File: config.mk
export PLATFORM = asap7
export DESIGN_NAME = sub_serial_ctrl_flat
export DESIGN_NICKNAME = d
export VERILOG_FILES = /design/src/rtl/sub_serial_ctrl_if.sv /design/src/rtl/sub_serial_ctrl.sv /design/src/flat_wrapper.sv
export SDC_FILE = /design/constraint.sdc
export NUM_CORES = 1
export LEC_CHECK = 0
export BUFFER_PORTS_ARGS = -buffer_cell BUFx2_ASAP7_75t_R
export CAP_MARGIN = 20
export CELL_PAD_IN_SITES_DETAIL_PLACEMENT = 1
export CELL_PAD_IN_SITES_GLOBAL_PLACEMENT = 1
export CORE_ASPECT_RATIO = 0.8
export CORE_MARGIN = 1.5
export CORE_UTILIZATION = 47
export CORNER = BC
export CTS_CLUSTER_DIAMETER = 30
export DETAILED_ROUTE_END_ITERATION = 10
export PLACE_DENSITY = 0.88
export SLEW_MARGIN = 15
export SYNTH_ARGS = -nofsm -noshare
export SYNTH_HDL_FRONTEND = slang
export SYNTH_SLANG_ARGS = --single-unit
File: constraint.sdc
# times in ps, capacitances in fF
create_clock -name clk -period 780 [get_ports clk]
set_input_delay 117 -clock clk [delete_from_list [all_inputs] [get_ports clk]]
set_output_delay 117 -clock clk [all_outputs]
set_load 0.5 [all_outputs]
File: src/rtl/sub_serial_ctrl_if.sv
// Operand/result handshake bundle for the serial subtract controller.
interface sub_serial_ctrl_if #(
    parameter int unsigned WIDTH = 16
);
    logic             start_valid;
    logic             start_ready;
    logic [WIDTH-1:0] A;
    logic [WIDTH-1:0] B;
    logic             B_in;
    logic             res_valid;
    logic             res_ready;
    logic [WIDTH-1:0] D;
    logic             B_out;
    logic             Z;

    // Requester side: issues operands, consumes results.
    modport master (
        output start_valid, A, B, B_in, res_ready,
        input  start_ready, res_valid, D, B_out, Z
    );

    // Controller side.
    modport slave (
        input  start_valid, A, B, B_in, res_ready,
        output start_ready, res_valid, D, B_out, Z
    );
endinterface

File: src/rtl/sub_serial_ctrl.sv
// Serial A - B - B_in using one SLICE-bit ripple-borrow slice reused over
// WIDTH/SLICE cycles; the borrow between slices lives in a register.
module sub_serial_ctrl #(
    parameter int unsigned WIDTH = 16,
    parameter int unsigned SLICE = 4
) (
    input  logic              clk,
    input  logic              rst,
    sub_serial_ctrl_if.slave  bus,
    output logic              busy
);
    localparam int unsigned NSLICE = WIDTH / SLICE;
    localparam int unsigned IDX_W  = (NSLICE > 1) ? $clog2(NSLICE) : 1;

    typedef enum logic [1:0] {
        IDLE = 2'd0,
        RUN  = 2'd1,
        DONE = 2'd2
    } state_t;

    state_t             state;
    logic [WIDTH-1:0]   a_q;
    logic [WIDTH-1:0]   b_q;
    logic               bor_q;
    logic [IDX_W-1:0]   idx_q;

    logic [SLICE-1:0]   a_sl;
    logic [SLICE-1:0]   b_sl;
    logic [SLICE-1:0]   d_sl;
    logic [SLICE:0]     chain;
    logic [WIDTH-1:0]   d_next;

    // Select the operand slice addressed by the current index.
    always_comb begin
        a_sl = '0;
        b_sl = '0;
        for (int s = 0; s < NSLICE; s++) begin
            if (idx_q == IDX_W'(s)) begin
                a_sl = a_q[s*SLICE +: SLICE];
                b_sl = b_q[s*SLICE +: SLICE];
            end
        end
    end

    // Shared ripple-borrow slice built from per-bit full subtractors.
    always_comb begin
        chain    = '0;
        d_sl     = '0;
        chain[0] = bor_q;
        for (int i = 0; i < SLICE; i++) begin
            d_sl[i]     = a_sl[i] ^ b_sl[i] ^ chain[i];
            chain[i+1]  = (~a_sl[i] & b_sl[i]) | ((~a_sl[i] | b_sl[i]) & chain[i]);
        end
    end

    // Merge the fresh slice into the difference register image.
    always_comb begin
        d_next = bus.D;
        for (int s = 0; s < NSLICE; s++) begin
            if (idx_q == IDX_W'(s)) begin
                d_next[s*SLICE +: SLICE] = d_sl;
            end
        end
    end

    // Sequencer: accept, step one slice per cycle, hold result until taken.
    always_ff @(posedge clk) begin
        if (rst) begin
            state           <= IDLE;
            a_q             <= '0;
            b_q             <= '0;
            bor_q           <= 1'b0;
            idx_q           <= '0;
            bus.D           <= '0;
            bus.B_out       <= 1'b0;
            bus.Z           <= 1'b0;
            bus.res_valid   <= 1'b0;
            bus.start_ready <= 1'b1;
            busy            <= 1'b0;
        end else begin
            case (state)
                IDLE: begin
                    if (bus.start_valid) begin
                        a_q             <= bus.A;
                        b_q             <= bus.B;
                        bor_q           <= bus.B_in;
                        idx_q           <= '0;
                        bus.D           <= '0;
                        bus.start_ready <= 1'b0;
                        busy            <= 1'b1;
                        state           <= RUN;
                    end
                end
                RUN: begin
                    bus.D <= d_next;
                    bor_q <= chain[SLICE];
                    idx_q <= idx_q + IDX_W'(1);
                    if (idx_q == IDX_W'(NSLICE - 1)) begin
                        bus.B_out     <= chain[SLICE];
                        bus.Z         <= (d_next == '0);
                        bus.res_valid <= 1'b1;
                        state         <= DONE;
                    end
                end
                DONE: begin
                    if (bus.res_ready) begin
                        bus.res_valid   <= 1'b0;
                        bus.start_ready <= 1'b1;
                        busy            <= 1'b0;
                        state           <= IDLE;
                    end
                end
                default: begin
                    bus.res_valid   <= 1'b0;
                    bus.start_ready <= 1'b1;
                    busy            <= 1'b0;
                    state           <= IDLE;
                end
            endcase
        end
    end
endmodule

File: src/flat_wrapper.sv
// flat-port wrapper written by rule: the top's interface ports become plain ports
module sub_serial_ctrl_flat 
#(
    parameter int unsigned WIDTH = 16,
    parameter int unsigned SLICE = 4
)
  (clk, rst, busy, bus_start_valid, bus_A, bus_B, bus_B_in, bus_res_ready, bus_start_ready, bus_res_valid, bus_D, bus_B_out, bus_Z);
  sub_serial_ctrl_if #(.WIDTH(WIDTH)) bus_i ();
  input  logic clk;
  input  logic rst;
  output logic busy;
  input wire logic [$bits(bus_i.start_valid)-1:0] bus_start_valid;
  input wire logic [$bits(bus_i.A)-1:0] bus_A;
  input wire logic [$bits(bus_i.B)-1:0] bus_B;
  input wire logic [$bits(bus_i.B_in)-1:0] bus_B_in;
  input wire logic [$bits(bus_i.res_ready)-1:0] bus_res_ready;
  output wire logic [$bits(bus_i.start_ready)-1:0] bus_start_ready;
  output wire logic [$bits(bus_i.res_valid)-1:0] bus_res_valid;
  output wire logic [$bits(bus_i.D)-1:0] bus_D;
  output wire logic [$bits(bus_i.B_out)-1:0] bus_B_out;
  output wire logic [$bits(bus_i.Z)-1:0] bus_Z;
  assign bus_i.start_valid = bus_start_valid;
  assign bus_i.A = bus_A;
  assign bus_i.B = bus_B;
  assign bus_i.B_in = bus_B_in;
  assign bus_i.res_ready = bus_res_ready;
  assign bus_start_ready = bus_i.start_ready;
  assign bus_res_valid = bus_i.res_valid;
  assign bus_D = bus_i.D;
  assign bus_B_out = bus_i.B_out;
  assign bus_Z = bus_i.Z;
  sub_serial_ctrl #(.WIDTH(WIDTH), .SLICE(SLICE)) u_core (.clk(clk), .rst(rst), .bus(bus_i), .busy(busy));
endmodule
==> run_results.csv, run 1 <==
group,metric,value,unit
sta,fin_setup_tns,0,ps
sta,finClkSkew,3.11,ps
floorplan,coreArea,84.4,µm²
worst_setup_path,setup.worst_path.class,"reg2reg",
worst_setup_path,sort_of_element_at_the_end_of_the_critical_path,"register",
worst_setup_path,crit_path_cell_trace,"INVx2, AO21x1, OR2x2, OA21x2, FAx1, FAx1, FAx1, FAx1, AND4x1, AND5x1, AND5x1, OR2x2",
routing,number_of_search_and_repair_iterations_in_the_first_detailed_routing_pass,3,
cells_and_area,final_cell_area,46.2,µm²
power_and_ir_drop,p_comb_frac,0.268,
grt,grt_overflow_total,0,
sta,finalSetupViolCount,0,
routing,wl,829,µm
logic_synthesis,netlist-cell-type-count,28,
cells_and_area,finish.cell_count_without_fillers,423,
routing,drt-m2-wl,368,µm
logic_synthesis,synth_top_cells_by_count,"58 x DFFHQNx1_ASAP7_75t_R, 44 x NAND2x1_ASAP7_75t_R, 39 x OA211x2_ASAP7_75t_R, 34 x INVx1_ASAP7_75t_R, 28 x AND2x2_ASAP7_75t_R",
logic_synthesis,synth-main-ff-cell,"DFFHQNx1_ASAP7_75t_R",
worst_setup_path,path_delay_family,"adder cells",
cells_and_area,antennaDiodeCount,0,
logic_synthesis,synth.avg_cell_area,0.130,µm²
grt,first_pass_grt_wire_length,1340,µm
routing,detailroute.wirelength.m4,61,µm
worst_setup_path,critPathArrivalTime,561,ps
worst_setup_path,worst_setup_path_start_kind,"register",
routing,drt_iter0_markers,95,
worst_setup_path,required,817,ps
worst_setup_path,rr_endpoint,"u_core.bus.Z",
logic_synthesis,synth_area,41.1,µm²
power_and_ir_drop,power.net_switching,0.0818,mW
worst_setup_path,path_max_fanout,28,
power_and_ir_drop,power_frac_clock,0.237,
power_and_ir_drop,irDropWorstVdd,1.67,mV
cells_and_area,area.growth.synth_to_final,12.3,%
power_and_ir_drop,netSwitchingFraction,0.313,
routing,topRoutingLayerUsed,"M5",
logic_synthesis,synth-seq-area-share,0.411,
floorplan,die_w,13.5,µm
floorplan,fp.dieArea,153,µm²
grt,pin_count_of_the_biggest_net_entering_global_routing,68,
worst_setup_path,reg2regPathDepth,12,
clocking,cts_root_buffer,"BUFx2_ASAP7_75t_R",
logic_synthesis,synth.top_cells.by_area,"DFFHQNx1_ASAP7_75t_R 41%, OA211x2_ASAP7_75t_R 11%, NAND2x1_ASAP7_75t_R 9.4%",
placed_design,post_dp_cell_area,45.2,µm²
routing,ant_nets,0,
routing,detail_route.wl_per_cell,1.96,µm
grt,globalRouteTotalUtil,0.0695,
sta,unrepaired_setup_endpoints_after_global_routing,"false",
cells_and_area,filler_cell_count,606,
placed_design,gpl.final_weighted_congestion,0.517,
sta,final.hold.worst_slack,42.9,ps
clocking,ctsHtreeMaxLevel,3,
power_and_ir_drop,cell_internal_power,0.179,mW
clocking,cts_tree,"done",
hold_path,min_delay_path_depth,1,
logic_synthesis,post-synth-top-count-cell,"DFFHQNx1_ASAP7_75t_R",
cells_and_area,drive_gt1_frac,0.460,
logic_synthesis,area_share_of_xor_xnor_cells_in_the_synthesized_design,0,
sta,layout_worst_path_cycle_share,0.672,
logic_synthesis,yosys.area_share.adder,0.0199,
sta,report.final.slew_viol_count,0,
logic_synthesis,synth_top_area_share,0.411,
hold_path,hold_start,"u_core.state[0]",
sta,hold_violations,0,
hold_path,min_path_type,"reg2reg",
logic_synthesis,yosys_warnings,1,
floorplan,dieHeight,11.4,µm
sta,achievable-frequency,1910,MHz
clocking,cts_setup_buffers,0,
worst_setup_path,regToRegSetupSlack,256,ps
logic_synthesis,syn-num-nets,357,
floorplan,fp-row-count,30,
placed_design,portBuffers,57,
floorplan,top_level_ports,58,
routing,wl_m3,370,µm
cells_and_area,finish.net_count,402,
power_and_ir_drop,pwr_density_cell,5650,mW/mm²
worst_setup_path,max_stage_delay,120,ps
hold_path,worst_hold_path.endpoint,"u_core.bor_q",
logic_synthesis,yosys.area_share.simple,0.218,
placed_design,placed_cells,410,
logic_synthesis,synth_top_cell_by_area,"DFFHQNx1_ASAP7_75t_R",
clocking,cts.sink_count,58,
power_and_ir_drop,seq_power_share,0.495,
power_and_ir_drop,totalPowerFinal,0.261,mW
floorplan,floorplan.initialDensity,0.487,
worst_setup_path,worst_r2r_startpoint,"u_core.idx_q[0]",
grt,number_of_global_route_vias_before_repair,2784,
clocking,path_clk_slew,20,ps
clocking,cts_inserted_buffers,9,
worst_setup_path,timing.critical_path.mode_cell,"FAx1_ASAP7_75t_R",
sta,timing_worst_slew_pin_value,228,ps
run_status,run_status,"complete, no violations",
sta,max_slew_margin,0.287,
routing,post_route_drc_violation_count,0,
logic_synthesis,synth_compound_area_frac,0.266,
logic_synthesis,postSynthRegisterBits,58,
worst_setup_path,cp_num_buf_inv,1,
logic_synthesis,async_reset_ff_frac,0,
clocking,cts-hold-fix-buffers,0,
placed_design,detailed_place_hpwl,625,µm
logic_synthesis,synth_comb_area_leader,"compound AO/OA/AOI/OAI gates",
clocking,post_cts.resized_instances,0,
worst_setup_path,worst_path_max_delay_cell,"FAx1_ASAP7_75t_R",
clocking,worstSkewPairLatency,44,ps
sta,timing.final.crit_period,524,ps
logic_synthesis,postSynthCellCount,316,
routing,post_detailed_route_via_to_cell_ratio,6.67,
clocking,max-clock-path-buffers,2,
power_and_ir_drop,total_leakage_power,28.5,nW
job,cap_violations,0,
routing,dr_total_vias,2820,
layer usage:
layer | vias up | track usage
M1 | 1146 | -
M2 | 1517 | 0.159
M3 | 125 | 0.127
M4 | 32 | 0.0337
M5 | 0 | 0.0199
M6 | 0 | 0
M7 | - | 0
state kept, by name, indices dropped and copies added (netlist names):
name and flops:
u_core.a_q 16, u_core.b_q 16, u_core.bus.res_valid 1, u_core.state 2
u_core.busy 1, u_core.bus.D 16, u_core.bus.Z 1, u_core.bus.B_out 1
u_core.idx_q 2, u_core.bor_q 1, u_core.bus.start_ready 1
worst reg2reg max path, stage delays in order (launching register included):
cell	delay, ps
DFFHQNx1_ASAP7_75t_R	98
INVx2_ASAP7_75t_R	53
AO21x1_ASAP7_75t_R	26
OR2x2_ASAP7_75t_R	16
OA21x2_ASAP7_75t_R	15
FAx1_ASAP7_75t_R	22
FAx1_ASAP7_75t_R	26
FAx1_ASAP7_75t_R	29
FAx1_ASAP7_75t_R	120
AND4x1_ASAP7_75t_R	39
AND5x1_ASAP7_75t_R	30
AND5x1_ASAP7_75t_R	29
OR2x2_ASAP7_75t_R	14
worst max path at each step:
stage / cells past startpoint / end / slack [ps] / startpoint
finish: 12 / u_core.bus.Z / 256 / u_core.idx_q[0]
global placement: 12 / u_core.bus.Z / 267 / u_core.idx_q[0]
detailed placement: 12 / u_core.bus.Z / 254 / u_core.idx_q[0]
global route: 12 / u_core.bus.Z / 235 / u_core.idx_q[0]
floorplan: 15 / u_core.bus.Z / 398 / u_core.idx_q[0]
CTS: 12 / u_core.bus.Z / 256 / u_core.idx_q[0]
cell type report:
class	count	area, µm²	area share
flip-flops and latches	58	16.9	0.366
inverters	36	1.65	0.0357
multi-input cells	199	20.7	0.448
well taps	60	1.75	0.0379
clock buffers	13	1.04	0.0224
repair buffers	57	4.16	0.0899
cells in the final DEF (no fill, tap or decap), types with 4 or more instances in the layout:
master / count
AND4x1_ASAP7_75t_R: 4
OR2x2_ASAP7_75t_R: 11
OA211x2_ASAP7_75t_R: 39
AND2x2_ASAP7_75t_R: 28
NAND2x1_ASAP7_75t_R: 44
INVx1_ASAP7_75t_R: 34
OA21x2_ASAP7_75t_R: 14
OAI21x1_ASAP7_75t_R: 4
AO21x1_ASAP7_75t_R: 18
OAI22x1_ASAP7_75t_R: 15
BUFx2_ASAP7_75t_R: 68
DFFHQNx1_ASAP7_75t_R: 58
FAx1_ASAP7_75t_R: 4
NOR2x1_ASAP7_75t_R: 5
logic make-up after synthesis:
family	after synthesis
AO/OA/AOI/OAI	95
adder cells (fa/ha/maj)	4
buffers and inverters	59
flip-flops	58
AND/OR/NAND/NOR	100
power groups by stage:
stage	Clock [mW]	Sequential [mW]	Combinational [mW]
detailed placement	0	0.133	0.0700
global route	0.0663	0.130	0.0734
global placement	0	0.133	0.0687
CTS	0.0626	0.129	0.0702
finish	0.0618	0.129	0.0701
floorplan	0	0.131	0.0626
stage by stage:
step                worst slack (ps)   util
finish                           256  0.547
global route                     235  0.547
CTS                              256  0.547
detailed placement               254  0.535
global placement                 267  0.535
floorplan                        398      -
(Power assumes the default switching activity.)
==> run 2, diff against run 1 <==
--- a/config.mk
+++ b/config.mk
@@ -11,11 +11,11 @@
 export CELL_PAD_IN_SITES_GLOBAL_PLACEMENT = 1
 export CORE_ASPECT_RATIO = 0.8
 export CORE_MARGIN = 1.5
-export CORE_UTILIZATION = 47
+export CORE_UTILIZATION = 40
 export CORNER = BC
 export CTS_CLUSTER_DIAMETER = 30
 export DETAILED_ROUTE_END_ITERATION = 10
-export PLACE_DENSITY = 0.88
+export PLACE_DENSITY = 0.8
 export SLEW_MARGIN = 15
 export SYNTH_ARGS = -nofsm -noshare
 export SYNTH_HDL_FRONTEND = slang
==> constraint.sdc (replaced) <==
# times in ps, capacitances in fF
create_clock -name clk -period 444 [get_ports clk]
set_input_delay 66.6 -clock clk [delete_from_list [all_inputs] [get_ports clk]]
set_output_delay 66.6 -clock clk [all_outputs]
set_load 0.5 [all_outputs]
==> run 2 against run 1 <==
Against the previous run:
- sequential share of layout area fell by 1.3 points
- wire length rose by 0.84%
- core utilization fell by 7.0 points
- maximum frequency rose by 34%
- critical path depth rose by 1
- clock-buffer cell count rose by 1
- die area rose by 13%
- power rose by 110%
- clock power rose to 3.0 times the previous value
- global-route usage fell by 0.90 points
- via count fell by 0.89%
- critical endpoint unchanged
- largest cell class unchanged
==> run_results.csv, run 2 (synthesized netlist as in run 1, its figures left out) <==
group,metric,value,unit
cells_and_area,final_cell_area,48.0,µm²
placed_design,dp_slack,52.1,ps
routing,dr_total_vias,2795,
routing,drt_iter0_markers,80,
hold_path,hold_start,"bus_B_in",
cells_and_area,final_core_util,0.477,
sta,report.final.slew_viol_count,0,
power_and_ir_drop,pwr_density_cell,11300,mW/mm²
clocking,path_clk_slew,15,ps
grt,pin_count_of_the_biggest_net_entering_global_routing,53,
floorplan,die_w,14.3,µm
worst_setup_path,sort_of_element_at_the_end_of_the_critical_path,"register",
cells_and_area,finish.net_count,408,
worst_setup_path,rr_endpoint,"u_core.bus.Z",
grt,grt_overflow_total,0,
sta,finalSetupViolCount,0,
grt,globalRouteTotalUtil,0.0605,
routing,number_of_search_and_repair_iterations_in_the_first_detailed_routing_pass,3,
clocking,cts.sink_count,58,
grt,first_pass_grt_wire_length,1380,µm
clocking,ctsHtreeMaxLevel,3,
worst_setup_path,reg2regPathDepth,13,
placed_design,gpl.final_weighted_congestion,0.524,
clocking,cts_setup_buffers,0,
sta,achievable-frequency,2550,MHz
cells_and_area,drive_gt1_frac,0.473,
cells_and_area,most_frequent_cells_in_the_layout,"58 x DFFHQNx1_ASAP7_75t_R, 57 x BUFx2_ASAP7_75t_R, 44 x NAND2x1_ASAP7_75t_R, 39 x OA211x2_ASAP7_75t_R, 34 x INVx1_ASAP7_75t_R",
clocking,cts_root_buffer,"BUFx4_ASAP7_75t_R",
hold_path,min_delay_path_depth,3,
cells_and_area,antennaDiodeCount,0,
routing,ant_nets,0,
clocking,cts_inserted_buffers,9,
hold_path,worst_hold_path.endpoint,"u_core.bor_q",
sta,timing.final.crit_period,392,ps
run_status,run_status,"complete, no violations",
worst_setup_path,worst_r2r_startpoint,"u_core.idx_q[0]",
power_and_ir_drop,total_leakage_power,30.2,nW
cells_and_area,finish.cell_count_without_fillers,438,
worst_setup_path,regToRegSetupSlack,52,ps
routing,post_route_drc_violation_count,0,
floorplan,top_level_ports,58,
placed_design,post_dp_cell_area,45.9,µm²
sta,final.hold.worst_slack,37.6,ps
floorplan,fp-row-count,33,
hold_path,min_path_type,"in2reg",
job,cap_violations,0,
placed_design,placed_cells,422,
floorplan,floorplan.initialDensity,0.409,
sta,hold_violations,0,
clocking,max-clock-path-buffers,2,
sta,layout_worst_path_cycle_share,0.882,
floorplan,fp.dieArea,173,µm²
power_and_ir_drop,irDropWorstVdd,3.91,mV
cells_and_area,largestRegisters,"u_core.a_q: 16 flops, u_core.b_q: 16 flops, u_core.bus.D: 16 flops",
sta,fin_setup_tns,0,ps
sta,finClkSkew,2.67,ps
sta,layout_setup_ws,52.3,ps
clocking,cts_tree,"done",
routing,post_detailed_route_via_to_cell_ratio,6.38,
clocking,cts-hold-fix-buffers,0,
worst_setup_path,path_max_fanout,22,
cells_and_area,filler_cell_count,696,
sta,unrepaired_setup_endpoints_after_global_routing,"false",
grt,number_of_global_route_vias_before_repair,2829,
placed_design,detailed_place_hpwl,626,µm
power_and_ir_drop,totalPowerFinal,0.543,mW
clocking,worstSkewPairLatency,46,ps
floorplan,dieHeight,12.1,µm
worst_setup_path,setup.worst_path.class,"reg2reg",
worst_setup_path,worst_setup_path_start_kind,"register",
routing,wl,836,µm
sta,max_slew_margin,0.468,
floorplan,coreArea,101,µm²
clocking,post_cts.resized_instances,0,
cells_and_area,area.growth.synth_to_final,16.6,%
routing,detail_route.wl_per_cell,1.91,µm
placed_design,portBuffers,57,
sta,timing_worst_slew_pin_value,170,ps
worst_setup_path,required,482,ps
cells_and_area,layout_commonest_cell,"DFFHQNx1_ASAP7_75t_R",
worst_setup_path,critPathArrivalTime,430,ps
## run 2: worst max path at each step
| stage | start | depth (start not counted) | to |
|---|---|---|---|
| 2_1_floorplan | u_core.idx_q[0] | 15 | u_core.bus.Z |
| 3_3_place_gp | u_core.idx_q[0] | 13 | u_core.bus.Z |
| 3_5_place_dp | u_core.idx_q[0] | 13 | u_core.bus.Z |
| 4_1_cts | u_core.idx_q[0] | 13 | u_core.bus.Z |
| 5_1_grt | u_core.idx_q[0] | 13 | u_core.bus.Z |
| 6_report | u_core.idx_q[0] | 13 | u_core.bus.Z |
## run 2: cell type report
cell class / instances / area [µm²] / area share
multi-input cells: 199 / 20.7 / 0.432
flip-flops and latches: 58 / 16.9 / 0.353
repair buffers: 63 / 4.68 / 0.0976
clock buffers: 14 / 1.94 / 0.0404
well taps: 66 / 1.92 / 0.0401
inverters: 36 / 1.65 / 0.0344
clock inverters: 2 / 0.146 / 0.00304
## run 2: where the power goes
group	switching [mW]	internal, mW
clock	0.0767	0.112
combinational	0.0679	0.0611
sequential	0.0112	0.214
## run 2: metal layers
layer	wire length, µm	GRT usage	up-vias
M1	-	-	1161
M2	382	0.143	1502
M3	364	0.105	97
M4	53	0.0291	35
M5	36	0.0209	0
M6	0	0	0
M7	0	0	-
## run 2: worst max-delay path: stages (launching register included)
cell                  delay [ps]
DFFHQNx1_ASAP7_75t_R          55
BUFx3_ASAP7_75t_R             34
NAND2x1_ASAP7_75t_R            8
OA211x2_ASAP7_75t_R           26
AO21x1_ASAP7_75t_R            21
FAx1_ASAP7_75t_R              23
FAx1_ASAP7_75t_R              24
FAx1_ASAP7_75t_R              27
FAx1_ASAP7_75t_R              40
BUFx3_ASAP7_75t_R             24
AND4x1_ASAP7_75t_R            24
AND5x1_ASAP7_75t_R            30
AND5x1_ASAP7_75t_R            29
OR2x2_ASAP7_75t_R             14
==> run 3, diff against run 2 <==
--- a/config.mk
+++ b/config.mk
@@ -10,10 +10,10 @@
 export CELL_PAD_IN_SITES_DETAIL_PLACEMENT = 1
 export CELL_PAD_IN_SITES_GLOBAL_PLACEMENT = 1
 export CORE_ASPECT_RATIO = 0.8
-export CORE_MARGIN = 1.5
 export CORE_UTILIZATION = 40
 export CORNER = BC
 export CTS_CLUSTER_DIAMETER = 30
+export CTS_CLUSTER_SIZE = 24
 export DETAILED_ROUTE_END_ITERATION = 10
 export PLACE_DENSITY = 0.8
 export SLEW_MARGIN = 15
==> run 3 against run 2 <==
Against the previous run:
- die area fell by 15%
- wire length fell by 2.6%
- non-clock buffer count did not move
- first-iteration DRC count fell by 3.8%
- clock skew rose by 0.57 ps
- sequential cell count did not move
- worst hold slack got worse by 1.3 ps
- critical path depth did not move
- cell area fell by 0.43%
- clock-buffer cell count rose by 2
- critical endpoint unchanged
- highest routed layer unchanged
==> run_results.csv, run 3 (synthesized netlist as in run 1, its figures left out) <==
group,metric,value,unit
run_status,run_status,"complete, no violations",
sta,hold_violations,0,
worst_setup_path,max_stage_delay,64,ps
sta,timing_worst_slew_pin_value,202,ps
sta,finalSetupViolCount,0,
worst_setup_path,timing.critical_path.mode_cell,"FAx1_ASAP7_75t_R",
routing,post_route_drc_violation_count,0,
sta,finClkSkew,3.24,ps
floorplan,top_level_ports,58,
sta,fin_setup_tns,0,ps
worst_setup_path,worst_setup_path_start_kind,"register",
floorplan,fp.dieArea,148,µm²
placed_design,portBuffers,57,
clocking,max-clock-path-buffers,2,
clocking,post_cts.resized_instances,0,
routing,detailroute.wirelength.m4,57,µm
cells_and_area,finish.net_count,408,
worst_setup_path,crit_path_cell_trace,"INVx2, AO21x1, OR2x2, OA21x2, FAx1, FAx1, FAx1, FAx1, BUFx3, AND4x1, AND5x1, AND5x1, OR2x2",
worst_setup_path,worst_path_max_delay_cell,"DFFHQNx1_ASAP7_75t_R",
worst_setup_path,setup.worst_path.class,"reg2reg",
cells_and_area,largestRegisters,"u_core.a_q: 16 flops, u_core.b_q: 16 flops, u_core.bus.D: 16 flops",
grt,first_pass_grt_wire_length,1310,µm
cells_and_area,antennaDiodeCount,0,
sta,unrepaired_setup_endpoints_after_global_routing,"false",
routing,post_detailed_route_via_to_cell_ratio,6.54,
routing,wl_m3,359,µm
placed_design,detailed_place_hpwl,599,µm
placed_design,dp_slack,46.7,ps
worst_setup_path,required,481,ps
power_and_ir_drop,irDropWorstVdd,4.76,mV
grt,number_of_global_route_vias_before_repair,2839,
job,cap_violations,0,
floorplan,dieHeight,11.1,µm
clocking,cts_root_buffer,"BUFx4_ASAP7_75t_R",
cells_and_area,drive_gt1_frac,0.473,
grt,pin_count_of_the_biggest_net_entering_global_routing,55,
clocking,cts_setup_buffers,0,
worst_setup_path,sort_of_element_at_the_end_of_the_critical_path,"register",
sta,report.final.slew_viol_count,0,
clocking,cts_inserted_buffers,9,
clocking,cts-hold-fix-buffers,0,
routing,dr_total_vias,2866,
cells_and_area,layout_commonest_cell,"BUFx2_ASAP7_75t_R",
floorplan,fp-row-count,33,
floorplan,die_w,13.3,µm
hold_path,min_path_type,"in2reg",
clocking,worstSkewPairLatency,46,ps
sta,layout_worst_path_cycle_share,0.892,
sta,layout_setup_ws,47.9,ps
sta,max_slew_margin,0.370,
power_and_ir_drop,pwr_density_cell,11000,mW/mm²
cells_and_area,most_frequent_cells_in_the_layout,"59 x BUFx2_ASAP7_75t_R, 58 x DFFHQNx1_ASAP7_75t_R, 44 x NAND2x1_ASAP7_75t_R, 39 x OA211x2_ASAP7_75t_R, 34 x INVx1_ASAP7_75t_R",
clocking,cts.sink_count,58,
routing,wl,814,µm
cells_and_area,area.growth.synth_to_final,16.1,%
worst_setup_path,path_max_fanout,18,
routing,drt-m2-wl,361,µm
sta,achievable-frequency,2520,MHz
worst_setup_path,critPathArrivalTime,434,ps
grt,grt_overflow_total,0,
sta,timing.final.crit_period,396,ps
power_and_ir_drop,total_leakage_power,29.9,nW
placed_design,gpl.final_weighted_congestion,0.533,
routing,ant_nets,0,
clocking,ctsHtreeMaxLevel,3,
floorplan,floorplan.initialDensity,0.409,
clocking,cts_tree,"done",
routing,drt_iter0_markers,77,
routing,detail_route.wl_per_cell,1.86,µm
cells_and_area,final_core_util,0.475,
floorplan,coreArea,101,µm²
routing,number_of_search_and_repair_iterations_in_the_first_detailed_routing_pass,3,
clocking,path_clk_slew,16,ps
grt,globalRouteTotalUtil,0.0708,
cells_and_area,filler_cell_count,691,
==> run 3: changes by cell type in the layout (fill, tap and decap cells not counted) <==
cell                delta
BUFx24_ASAP7_75t_R     -1
BUFx2_ASAP7_75t_R      +2
INVx3_ASAP7_75t_R      -2
BUFx12_ASAP7_75t_R     +1
==> run 3: area by class of cell <==
cell class	instances	area (µm²)	area share
clock buffers	16	1.88	0.0394
multi-input cells	199	20.7	0.434
repair buffers	63	4.68	0.0980
inverters	36	1.65	0.0345
well taps	66	1.92	0.0403
flip-flops and latches	58	16.9	0.354
==> run 3: worst max-delay path, delay by kind of cell (launching register included) <==
kind / cells / cell delay, ps
fa+ha+maj: 4 / 110
flops: 1 / 64
simple gates: 5 / 113
buf+inv: 2 / 60
compound gates: 2 / 37
==> run 3: metal layers <==
metal | part of all wire | global-route usage | vias to the layer above
M4 | 0.070 | 0.0361 | 37
M3 | 0.44 | 0.123 | 112
M2 | 0.44 | 0.164 | 1556
M6 | 0 | 0 | 0
M5 | 0.043 | 0.0278 | 0
M7 | 0 | 0 | -
M1 | - | - | 1161
==> run 3: final timing paths <==
path	slack, ps	cells past startpoint	startpoint	to
setup / recovery	48	13	u_core.idx_q[0]	u_core.bus.Z
hold / removal	36	3	bus_B_in	u_core.bor_q
setup reg to reg	48	13	u_core.idx_q[0]	u_core.bus.Z
hold reg to reg	41	1	u_core.state[0]	u_core.bor_q
==> run 3: power by group <==
part	switching, mW	leakage, nW	internal (mW)
sequential	0.0115	9.39	0.214
clock	0.0714	1.49	0.100
combinational	0.0671	19.1	0.0616
==> run 3: stage by stage <==
stage	hold slack (ps)	cells	cell area [µm²]	total power, mW
after floorplan	38.8	316	41.1	0.340
after global placement	40.8	422	45.9	0.359
after detailed placement	40.8	422	45.9	0.361
after CTS	35.5	438	47.7	0.528
after global routing	33.9	438	47.7	0.542
final	36.4	438	47.7	0.526
